<file path="src/rtl/wb_merge_stage.sv">
// wb_merge_stage: merges 1-cycle ALU results and FIFO-buffered load responses onto one register-file write port.
// Latency: ALU accepted in cycle N -> write in N+1; load pushed into an idle, empty FIFO -> write in N+2.
// Backpressure: mem_ready drops only when the FIFO is full; a full FIFO drains first and holds off the ALU (alu_ready=0).
//
// Ports:
//   clk, rst                           clock (rising edge), synchronous active-high reset
//   alu_valid/alu_ready/alu_addr/alu_data  ALU result handshake (alu_ready is combinational)
//   mem_valid/mem_ready/mem_addr/mem_data  load response handshake into the FIFO (mem_ready is combinational)
//   we, wr_addr, wr_data               registered register-file write port
//   drop                               registered one-cycle pulse: selected write targeted an unimplemented register
//   fifo_count                         registered load FIFO occupancy

// wb_fifo: generic single-clock FIFO with registered occupancy count.
// Latency: an entry pushed in cycle N is visible at the head in cycle N+1 (no bypass).
// Backpressure: none internally; the caller must not push when count == DEPTH or pop when empty.
module wb_fifo #(
   parameter int WIDTH = 8,
   parameter int DEPTH = 4
) (
   input  logic                       clk,
   input  logic                       rst,
   input  logic                       push,
   input  logic [WIDTH-1:0]           push_data,
   input  logic                       pop,
   output logic [WIDTH-1:0]           pop_data,
   output logic [$clog2(DEPTH):0]     count
);
   localparam int PW = $clog2(DEPTH);

   logic [WIDTH-1:0] mem [DEPTH];
   logic [PW-1:0]    wptr;
   logic [PW-1:0]    rptr;

   // Pointers are exactly log2(DEPTH) bits, so they wrap modulo DEPTH for free.
   always_ff @(posedge clk) begin
      if (rst) begin
         wptr  <= '0;
         rptr  <= '0;
         count <= '0;
      end else begin
         if (push) wptr <= wptr + 1'b1;
         if (pop)  rptr <= rptr + 1'b1;
         case ({push, pop})
            2'b10:   count <= count + 1'b1;
            2'b01:   count <= count - 1'b1;
            default: count <= count;
         endcase
      end
   end

   // Storage carries no reset; validity is tracked entirely by the pointers.
   always_ff @(posedge clk) begin
      if (push) mem[wptr] <= push_data;
   end

   assign pop_data = mem[rptr];
endmodule

module wb_merge_stage #(
   parameter int WIDTH    = 32,
   parameter int DEPTH    = 4,
   parameter int NUM_REGS = 8
) (
   input  logic                    clk,
   input  logic                    rst,
   input  logic                    alu_valid,
   output logic                    alu_ready,
   input  logic [3:0]              alu_addr,
   input  logic [WIDTH-1:0]        alu_data,
   input  logic                    mem_valid,
   output logic                    mem_ready,
   input  logic [3:0]              mem_addr,
   input  logic [WIDTH-1:0]        mem_data,
   output logic                    we,
   output logic [3:0]              wr_addr,
   output logic [WIDTH-1:0]        wr_data,
   output logic                    drop,
   output logic [$clog2(DEPTH):0]  fifo_count
);
   localparam int CW = $clog2(DEPTH) + 1;

   typedef struct packed {
      logic [3:0]       addr;
      logic [WIDTH-1:0] data;
   } result_t;

   result_t push_ent;
   result_t head;
   result_t sel;
   logic    full;
   logic    nonempty;
   logic    push;
   logic    pop;
   logic    sel_any;
   logic    in_range;

   wb_fifo #(
      .WIDTH ($bits(result_t)),
      .DEPTH (DEPTH)
   ) u_fifo (
      .clk       (clk),
      .rst       (rst),
      .push      (push),
      .push_data (push_ent),
      .pop       (pop),
      .pop_data  (head),
      .count     (fifo_count)
   );

   // Arbitration: a full FIFO always wins so loads can never deadlock behind
   // a continuous ALU stream; otherwise the ALU has priority over buffered loads.
   always_comb begin
      full      = (fifo_count == CW'(DEPTH));
      nonempty  = (fifo_count != '0);
      alu_ready = !full;
      // Readiness ignores a same-cycle pop: no full pass-through.
      mem_ready = !full;
      push      = mem_valid && mem_ready;
      push_ent  = '{addr: mem_addr, data: mem_data};
      pop       = full || (!alu_valid && nonempty);
      sel_any   = pop || alu_valid;
      sel       = pop ? head : '{addr: alu_addr, data: alu_data};
      in_range  = 32'(sel.addr) < NUM_REGS;
   end

   // Out-of-range writes still load wr_addr/wr_data so the dropped target is visible.
   always_ff @(posedge clk) begin
      if (rst) begin
         we      <= 1'b0;
         drop    <= 1'b0;
         wr_addr <= '0;
         wr_data <= '0;
      end else if (sel_any) begin
         we      <= in_range;
         drop    <= !in_range;
         wr_addr <= sel.addr;
         wr_data <= sel.data;
      end else begin
         we      <= 1'b0;
         drop    <= 1'b0;
      end
   end
endmodule

</file>
<file path="config.mk">
export PLATFORM = asap7
export DESIGN_NAME = wb_merge_stage
export DESIGN_NICKNAME = d
export VERILOG_FILES = /design/src/rtl/wb_merge_stage.sv
export SDC_FILE = /design/constraint.sdc
export NUM_CORES = 1
export LEC_CHECK = 0
export ABC_AREA = 1
export BUFFER_PORTS_ARGS = -buffer_cell BUFx4_ASAP7_75t_R
export CELL_PAD_IN_SITES_DETAIL_PLACEMENT = 0
export CELL_PAD_IN_SITES_GLOBAL_PLACEMENT = 1
export CORE_MARGIN = 1
export CORE_UTILIZATION = 41
export CORNER = BC
export DETAILED_ROUTE_END_ITERATION = 10
export PLACE_DENSITY_LB_ADDON = 0.08
export SLEW_MARGIN = 30
export SYNTH_ARGS = -nofsm -noshare
export SYNTH_HDL_FRONTEND = slang
export SYNTH_SLANG_ARGS = --single-unit
</file>
<file path="constraint.sdc">
# times in ps, capacitances in fF
create_clock -name clk -period 284 [get_ports clk]
set_input_delay 28.4 -clock clk [delete_from_list [all_inputs] [get_ports clk]]
set_output_delay 28.4 -clock clk [all_outputs]
set_load 5 [all_outputs]
</file>
# ---- Word level (Yosys, flattened, before mapping)
# Memories as Yosys holds them, arrays and structs flattened. A register that Yosys moved wholly into a read port is not among the register bits.
# Cells that the tools add are included.
# W data, S select, Z words.
dict set report classes {
  mux 6
  reduce_logical 10
  n_eq_ne 3
  n_bitwise 1
  magnitude_cmp 1
  addsub 4
}
# cell n
set op_table {}
lappend op_table {{$mux W36} 1}
lappend op_table {{$pmux W3 S2} 1}
lappend op_table {{$add A2 B1 Y2 const B} 2}
lappend op_table {{$lt A4 B4 Y1 const B} 1}
lappend op_table {{$mux W2} 2}
lappend op_table {{$add A3 B1 Y3 const B} 1}
lappend op_table {{$eq A3 B3 Y1 const B} 1}
lappend op_table {{$logic_not A1 Y1} 3}
lappend op_table {{$reduce_bool A3 Y1} 1}
lappend op_table {{$sub A3 B1 Y3 const B} 1}
lappend op_table {{$eq A2 B1 Y1 const B} 1}
lappend op_table {{$eq A2 B2 Y1 const B} 1}
lappend op_table {{$logic_and A1 B1 Y1} 2}
lappend op_table {{$logic_or A1 B1 Y1} 2}
lappend op_table {{$mux W1} 2}
lappend op_table {{$reduce_bool A2 Y1} 1}
lappend op_table {{$reduce_or A2 Y1} 1}
lappend op_table {{$not A1 Y1} 1}
dict set report totals {
  out_inout_bits 43
  inputBits 76
  reg_bits 45
  n_memories 1
  word_cells 33
  ramBits 144
}
# memory depth word_bits read_ports rd_clocked_by_memory_dff wr line_no
set mem_list {}
lappend mem_list {u_fifo.mem 4 36 1 1 1 30} ;# logic [WIDTH-1:0] mem [DEPTH];

# ---- Logic depth before layout (Yosys ltp)
# Gate-level depths: netlist (run 1).
dict set report depth {
  ltp_word 6
  ltp_mapped 9
  mapped_depth_nobuf 7
}

# ---- Modules after synthesis
# From an unflattened synthesis (run 1), not the netlist that was laid out.
dict set report unflattened {
  hier_cells 1087
  area_unflattened_um2 138.991
}
# mod n_inst area_per_inst_um2 cells_each seq_area_each_um2
set modules_own_cells {}
lappend modules_own_cells {wb_fifo 1 96.432 717 44.615}
lappend modules_own_cells {wb_merge_stage 1 42.559 370 11.081}

# ---- Worst setup path before layout (run 1)
# Ideal clock, no wire load.
dict set report synth_path {
  path_type {flip-flop to flip-flop}
  startpoint {register u_fifo.count[1]}
  endpoint {register wr_data[10]}
  n_path_buf 2
  stages_incl_launch_ff 8
  setup_slack_ps 95.5
  t_arrival_ps 173.8
  cell_sequence {DFFHQNx1 > AND2x4 > NAND2x2 > NAND2x1 > BUFx4f > BUFx4f > AO21x1 > AOI21x1}
}
dict set report synth_via {
  elab_chain_cells 4
  elab_cells_between_ends 6
  cone_classes {eq/ne: 1; mux: 1; reduce/logical: 4}
}
# item line_no
set synth_rtl {}
lappend synth_rtl {{start: declaration} 26} ;# output logic [$clog2(DEPTH):0] count
lappend synth_rtl {{start signal: assignment} 44} ;# 2'b10: count <= count + 1'b1;
lappend synth_rtl {{start signal: assignment} 45} ;# 2'b01: count <= count - 1'b1;
lappend synth_rtl {{start signal: assignment} 46} ;# default: count <= count;
lappend synth_rtl {{$reduce_bool A3 Y1} 114} ;# nonempty = (fifo_count != '0);
lappend synth_rtl {{$logic_and A1 B1 Y1} 120} ;# pop = full || (!alu_valid && nonempty);
lappend synth_rtl {{$logic_or A1 B1 Y1 *} 120}
lappend synth_rtl {{$mux W36 / $logic_or A1 B1 Y1 (equally long branches)} {122, 121}}
lappend synth_rtl {{end signal: assignment} 137} ;# wr_data <= sel.data;
lappend synth_rtl {{end: declaration} 76} ;# output logic [WIDTH-1:0] wr_data,
# Every way passes the cells marked *; elsewhere a longest branch is shown, timed or not.
# A chain may end at the register's enable or synchronous reset.

# ---- Worst setup path in the final report (run 1)
dict set report layout_path {
  startpoint {register u_fifo.count[0]}
  endpoint {memory u_fifo.mem[0][27] in the netlist's numbering}
}
dict set report layout_via {
  elab_chain_cells 5
}
# item line_no
set layout_rtl {}
lappend layout_rtl {{$eq A3 B3 Y1} 113} ;# full = (fifo_count == CW'(DEPTH));
lappend layout_rtl {{$logic_not A1 Y1} 117} ;# mem_ready = !full;
lappend layout_rtl {{$logic_and A1 B1 Y1} 118} ;# push = mem_valid && mem_ready;
lappend layout_rtl {{$mux W1} 53} ;# if (push) mem[wptr] <= push_data;
lappend layout_rtl {{$mux W1 (implied by the code)} 53}
lappend layout_rtl {{end: declaration} 30}
# Every way passes these cells.

==> results of run 1 <==
through the flow:
step                cells  hold slack (ps)  cell area [sq um]
floorplan             979             32.0                129
global placement     1180             44.7                141
detailed placement   1180             44.5                141
CTS                  1329             2.10                156
global route         1329            0.504                156
finish               1329             3.40                156
layout make-up:
class,instances,area (sq um),area share
flip-flops and latches,191,55.7,0.358
clock buffers,20,4.04,0.0260
inverters,88,3.89,0.0250
repair buffers,262,23.7,0.152
multi-input cells,626,62.8,0.404
clock inverters,12,1.62,0.0104
well taps,130,3.79,0.0244
metal layers:
| metal | global-route usage | routed length (um) | share of wire | up-vias |
|---|---|---|---|---|
| M1 | - | - | - | 3654 |
| M2 | 0.201 | 1170 | 0.45 | 4731 |
| M3 | 0.161 | 1190 | 0.47 | 276 |
| M4 | 0.0195 | 124 | 0.048 | 81 |
| M5 | 0.0192 | 80 | 0.031 | 0 |
| M6 | 0 | 0 | 0 | 0 |
| M7 | 0 | 0 | 0 | - |
path summary, 6_finish.rpt:
path                       end               from
max reg2reg  u_fifo.mem[0][27]    u_fifo.count[0]
min reg2reg  u_fifo.mem[0][20]  u_fifo.mem[0][20]
min                wr_data[29]       alu_data[29]
max          u_fifo.mem[0][27]    u_fifo.count[0]
synthesized netlist by cell type, types with 3 or more instances:
cell and instances:
DFFHQNx1 191, AO21x1 145, AOI21x1 109, INVx1 87
NOR2x1 83, OA21x2 79, NAND2x1 78, OAI21x1 76
BUFx2 41, AO21x2 33, BUFx3 21, BUFx6f 6
AND2x2 5, NAND2x2 5, BUFx12f 4, NOR2x2 3
kinds of logic (layout without fill, tap and decap cells):
| logic type | count (synthesis) | count (layout) | share of synthesized area |
|---|---|---|---|
| AOI/OAI and AO/OA | 443 | 443 | 0.355 |
| DFF | 191 | 191 | 0.431 |
| and+or+nand+nor | 183 | 183 | 0.130 |
| buffers and inverters | 162 | 382 | 0.0839 |
state kept, by name, indices dropped and copies added (netlist names), named ones only:
name	flops
drop	1
wr_data	32
wr_addr	4
u_fifo.count	3
u_fifo.rptr	2
we	1
u_fifo.mem	144
u_fifo.wptr	2
power groups by stage:
stage | logic (W) | clock network, W | registers, W
final | 0.00172 | 0.000871 | 0.00198
after detailed placement | 0.00170 | 0 | 0.00201
after floorplan | 0.00145 | 0 | 0.00199
after CTS | 0.00174 | 0.000884 | 0.00198
after global placement | 0.00169 | 0 | 0.00202
after global routing | 0.00181 | 0.000911 | 0.00200
critical path, stage by stage, from the launching register on:
cell and delay (ps):
DFFHQNx1 59, NAND2x2 21, NOR2x2 16, NOR2x2 20
NAND2x2 24, BUFx3 34, NAND2x1 14, OA21x2 17
==> Flow_metrics.wiki, run 1 <==
{| class="wikitable"
! Metric !! Value
|-
| Hold bufs inserted after CTS || ~120
|-
| Normalized max-slew margin || 0.560
|-
| P&R area growth vs syn || 20.3%
|-
| Final sum of negative setup slack || 0 ps
|-
| Peak supply drop || around 6700 uV
|-
| Run status || finished, final reports clean
|-
| Top-level port count || approximately 120
|-
| Clock-pin slew on the worst setup and hold paths || roughly 16 ps
|-
| Final worst slack || about 56 ps
|-
| Fraction of final layout cells with drive strength greater than 1 || 0.356
|-
| Most area-consuming cells after synthesis || DFFHQNx1 43%, AOI21x1 9.8%, AO21x1 9.8%
|-
| Maximum Capacitance Violations || 0
|-
| Net count of the mapped netlist || about 1,100
|-
| Global-route congestion overflow total || 0
|-
| Largest net degree at the start of global routing || 71
|-
| Synthesized area divided by synthesized cell count || roughly 0.13 sq um
|-
| Sequential fraction of design power || 0.433
|-
| Async set-or-reset flop fraction in the synthesized netlist || 0
|-
| Total vias in the final route || ~8,700
|-
| Clock power share || 0.191
|-
| Final min period || 228 ps
|-
| Critical Path Sink Type || flip-flop
|-
| Setup clock skew after layout || between 4 and 5 ps
|-
| Final wirelength || 2570 um
|-
| Flip-flop and latch count after synthesis || roughly 190
|-
| Maximum clock insertion buffer count || 2
|-
| Number of max-slew violations in the final report || 0
|-
| Post-route antenna net violation count || 0
|-
| Horizontal die dimension || 19.8 um
|-
| Post-placement worst setup slack || around 60 ps
|-
| Global-route usage over all layers || 0.0822
|-
| Starting density of the core || 0.416
|-
| Number of cells traversed by the worst hold path || 5
|-
| Share of the yosys chip area belonging to registers || 0.431
|-
| Critical Path RT || 338 ps
|-
| Core box area || ~310 sq um
|-
| Power Dens Cells || 29,400 nW/um^2
|-
| Number of detailed-route iterations in the first pass || 4
|-
| Cells after Synth || between 900 and 1,000
|-
| Classification of the worst setup path || flip-flop to flip-flop
|-
| Die Y-Extent || around 20 um
|-
| Root buffer selected by CTS || BUFx4
|-
| Count of yosys warnings during synthesis || 1
|-
| Largest fanout of any net on the critical path || 21
|-
| Wire length per cell || around 1.9 um
|-
| Dominant cell type by area after synthesis || DFFHQNx1
|-
| Number of post-CTS setup repair buffers || 0
|-
| Crit path arrival time || approximately 280 ps
|-
| Utilization of the core after routing || 0.501
|-
| Drt first-iter violations || approximately 140
|-
| Worst-margin pin slew || approximately 140 ps
|-
| Insertion delay of the later-clocked pin in the worst-skew pair || between 60 and 70 ps
|-
| Yosys cell types || 25
|-
| Combinational Power Share || 0.377
|-
| Commonest non-fill, non-tap cell in the layout || DFFHQNx1
|-
| Vias in the first global route || between 8,000 and 9,000
|-
| Proportion of total power due to net switching || 0.348
|-
| Number of instances resized during post-cts repair || 0
|-
| Design internal power || between 0.002 and 0.003 W
|-
| Top flip-flop cell by instance count after synthesis || DFFHQNx1
|-
| Count of filler cells inserted in the layout || roughly 1,700
|-
| Final period util || 0.802
|-
| Setup repair after global routing missed its margin || no
|-
| Clock tree from TritonCTS || done
|-
| CTS H-tree lvls || 4
|-
| Netlist area before placement || about 130 sq um
|-
| Switching power summed over all nets || ~0.0016 W
|-
| Fin nets || around 1,300
|-
| Final setup violation count || 0
|-
| Leakage Power || roughly 91 nW
|-
| Sink count of the clock tree || roughly 190
|-
| Floorplan row count || 65
|-
| Maximum clock frequency || between 4000 and 5000 MHz
|-
| Antenna diode count || 0
|-
| Worst Reg2Reg Path Length in Cells || 7
|-
| Vias per inst || about 6.6
|-
| Top cell type's share of synthesized area || 0.431
|-
| FF-to-FF setup slack || about 56 ps
|-
| DRC violations left || 0
|-
| Clock buffer count from CTS || 17
|-
| Post-DP HPWL || ~1700 um
|-
| GPL Wtd Cong || 0.526
|-
| Most used cells in the layout excluding fill and tap cells || 190 x DFFHQNx1, 145 x AO21x1, 119 x BUFx4, 117 x BUFx2, 109 x AOI21x1
|-
| Count of input and output buffers || between 100 and 150
|-
| First-pass GRT wire length || 4140 um
|-
| Startpoint kind of the worst setup timing path || flip-flop
|-
| Number of failing hold endpoints at the final stage || 0
|-
| Overall Power || about 0.0046 W
|-
| Overall die area || between 300 and 400 sq um
|-
| Worst min-delay path category || primary input to flip-flop
|}
(Power assumes the default switching activity.)
==> inputs of run 2 (changes only) <==
==> constraint.sdc (replaced) <==
# times in ps, capacitances in fF
create_clock -name clk -period 220 [get_ports clk]
set_input_delay 22 -clock clk [delete_from_list [all_inputs] [get_ports clk]]
set_output_delay 22 -clock clk [all_outputs]
set_load 5 [all_outputs]
==> Flow_metrics.wiki, run 2 (synthesis results as in run 1) <==
{| class="wikitable"
! Metric !! Value
|-
| Critical Path RT || 274 ps (-64 ps)
|-
| Setup clock skew after layout || 5.90 ps (+1.07 ps)
|-
| Run status || finished, final reports clean
|-
| Startpoint of the most critical hold path || mem_data[26]
|-
| Number of post-CTS setup repair buffers || 0 (unchanged)
|-
| Floorplan row count || 65 (unchanged)
|-
| Clock-pin slew on the worst setup and hold paths || 16 ps (about the same)
|-
| Critical Path Sink Type || flip-flop
|-
| Drt first-iter violations || 164 (+21%)
|-
| Antenna diode count || 0 (unchanged)
|-
| Worst Reg2Reg Path Length in Cells || 7 (unchanged)
|-
| Insertion delay of the later-clocked pin in the worst-skew pair || 65 ps (about the same)
|-
| Global-route congestion overflow total || 0 (unchanged)
|-
| Final setup violation count || 0 (unchanged)
|-
| Number of detailed-route iterations in the first pass || 4 (unchanged)
|-
| Maximum clock frequency || 4700 MHz (+7.2%)
|-
| Number of max-slew violations in the final report || 0 (unchanged)
|-
| Maximum clock insertion buffer count || 2 (unchanged)
|-
| CP cell instances || NAND2x2 -> NOR2x2 -> NOR2x2 -> NAND2x2 -> BUFx6f -> NAND2x1 -> OA21x2
|-
| Clock buffer count from CTS || 17 (unchanged)
|-
| R2R Path End || u_fifo.mem[0][2]
|-
| Power Dens Cells || 37,500 nW/um^2 (+28%)
|-
| Biggest register || u_fifo.mem
|-
| FF-to-FF setup slack || 7 ps (-49 ps)
|-
| Vias per inst || 6.54 (-0.53%)
|-
| Final wirelength || 2610 um (+1.9%)
|-
| Fin nets || 1,323 (+4.8%)
|-
| Core box area || 311 sq um (unchanged)
|-
| Horizontal die dimension || 19.8 um (unchanged)
|-
| Critical path startpoint || u_fifo.count[1]
|-
| Peak supply drop || 9360 uV (+39%)
|-
| GPL Wtd Cong || 0.530 (+0.61%)
|-
| First-pass GRT wire length || 4210 um (+1.7%)
|-
| Clock tree from TritonCTS || done
|-
| Vias in the first global route || 8,543 (+1.0%)
|-
| End point of the most critical hold path || u_fifo.mem[1][26]
|-
| Sink count of the clock tree || 191 (unchanged)
|-
| Number of failing hold endpoints at the final stage || 0 (unchanged)
|-
| Crit path arrival time || 267 ps (-16 ps)
|-
| Startpoint kind of the worst setup timing path || flip-flop
|-
| Setup repair after global routing missed its margin || no
|-
| P&R area growth vs syn || 24.3%
|-
| Post-DP HPWL || 1760 um (+5.8%)
|-
| Delay of the slowest cell on the worst path || 56 ps (-3 ps)
|-
| Largest fanout of any net on the critical path || 19 (-9.5%)
|-
| Overall Power || 0.00602 W (+32%)
|-
| DRC violations left || 0 (unchanged)
|-
| Cell with the biggest individual delay on the critical path || DFFHQNx2
|-
| Post-route antenna net violation count || 0 (unchanged)
|-
| Wire length per cell || 1.88 um (-2.6%)
|-
| Normalized max-slew margin || 0.743 (+0.183)
|-
| Largest net degree at the start of global routing || 47 (-34%)
|-
| Most used cells in the layout excluding fill and tap cells || 189 x DFFHQNx1, 166 x BUFx2, 145 x AO21x1, 119 x BUFx4, 109 x AOI21x1
|-
| Total vias in the final route || 9,095 (+4.0%)
|-
| Classification of the worst setup path || flip-flop to flip-flop
|-
| Overall die area || 390 sq um (unchanged)
|-
| Global-route usage over all layers || 0.0834 (+0.00123)
|-
| Critical path's top delay family || simple AND/OR/NAND/NOR gates
|-
| Maximum Capacitance Violations || 0 (unchanged)
|-
| Commonest non-fill, non-tap cell in the layout || DFFHQNx1
|-
| Buffers and inverters on the worst path || 1 (unchanged)
|-
| Die Y-Extent || 19.8 um (unchanged)
|-
| Root buffer selected by CTS || BUFx4
|-
| Final sum of negative setup slack || 0 ps (unchanged)
|-
| Number of cells traversed by the worst hold path || 4 (-1)
|-
| Count of input and output buffers || 118 (unchanged)
|-
| Worst min-delay path category || primary input to flip-flop
|-
| Number of flip-flops in the largest register || 144 (unchanged)
|-
| Final min period || 213 ps (-15.3 ps)
|-
| Starting density of the core || 0.416 (unchanged)
|-
| Final period util || 0.966 (+0.164)
|-
| Source of the worst register-to-register timing path || u_fifo.count[1]
|-
| CTS H-tree lvls || 4 (unchanged)
|-
| Top-level port count || 119 (unchanged)
|-
| Worst-margin pin slew || 82.3 ps (-58.5 ps)
|-
| Largest registers || u_fifo.mem: 144 flops, wr_data: 32 flops, wr_addr: 4 flops
|-
| Leakage Power || 94.4 nW (+4.2%)
|-
| Fraction of final layout cells with drive strength greater than 1 || 0.388 (+0.0320)
|}
-- run 2: changes by cell type in the layout (fill, tap and decap cells not counted) --
cell	change
BUFx4f	+2
BUFx2	+49
INVx6	-3
DFFHQNx1	-1
BUFx6f	+3
INVx5	+1
INVx8	-3
BUFx12	+1
DFFHQNx2	+1
BUFx3	+10
BUFx24	+1
-- run 2: what timing repair did --
item	in CTS	in global routing
resized for setup	0	1
setup endpoints to repair	0	7
endpoints found under the hold margin	189	0
hold buffers	165	0
-- run 2: area by class of cell --
class                   instances  area (sq um)
clock buffers                  25          5.02
clock inverters                 7         0.933
fillers                      1697           150
inverters                      88          3.89
multi-input cells             626          62.8
flip-flops and latches        191          55.7
well taps                     130          3.79
repair buffers                323          28.5
-- run 2: through the flow --
step	instance area [sq um]	std cells	utilization	hold slack, ps	worst slack, ps
after CTS	161	1390	0.517	0.954	8.81
after floorplan	129	979	-	25.6	31.5
final	161	1390	0.517	2.65	7.45
after detailed placement	143	1193	0.459	41.0	9.73
after global placement	143	1193	0.459	41.1	11.8
after global routing	161	1390	0.517	0.635	0.886
-- run 2: metal layers --
metal | vias to the layer above | share of wire | routed length, um | GRT usage
M1 | 3776 | - | - | -
M2 | 4930 | 0.44 | 1160 | 0.202
M3 | 303 | 0.47 | 1230 | 0.163
M4 | 86 | 0.052 | 135 | 0.0209
M5 | 0 | 0.034 | 88 | 0.0216
M6 | 0 | 0 | 0 | 0
M7 | - | 0 | 0 | 0
-- run 2: worst max-delay path by stage --
stage                     depth (start not counted)  slack [ps]           endpoint
after floorplan                                   7          31        wr_data[10]
after global placement                            7          12  u_fifo.mem[0][29]
after detailed placement                          7          10  u_fifo.mem[0][29]
after CTS                                         3           9          mem_ready
after global routing                              7         0.9   u_fifo.mem[0][2]
final                                             7           7   u_fifo.mem[0][2]
-- run 2: where the power goes --
part / switching (W) / total [W] / leakage, nW / internal, W
clock: 0.000517 / 0.00117 / 5.31 / 0.000654
sequential: 0.000364 / 0.00255 / 28.9 / 0.00219
combinational: 0.00114 / 0.00230 / 60.2 / 0.00116
-- run 2: worst register-to-register path, stage by stage, from the launching register on --
cell,delay [ps]
DFFHQNx2,56
NAND2x2,17
NOR2x2,16
NOR2x2,20
NAND2x2,26
BUFx6f,27
NAND2x1,22
OA21x2,17
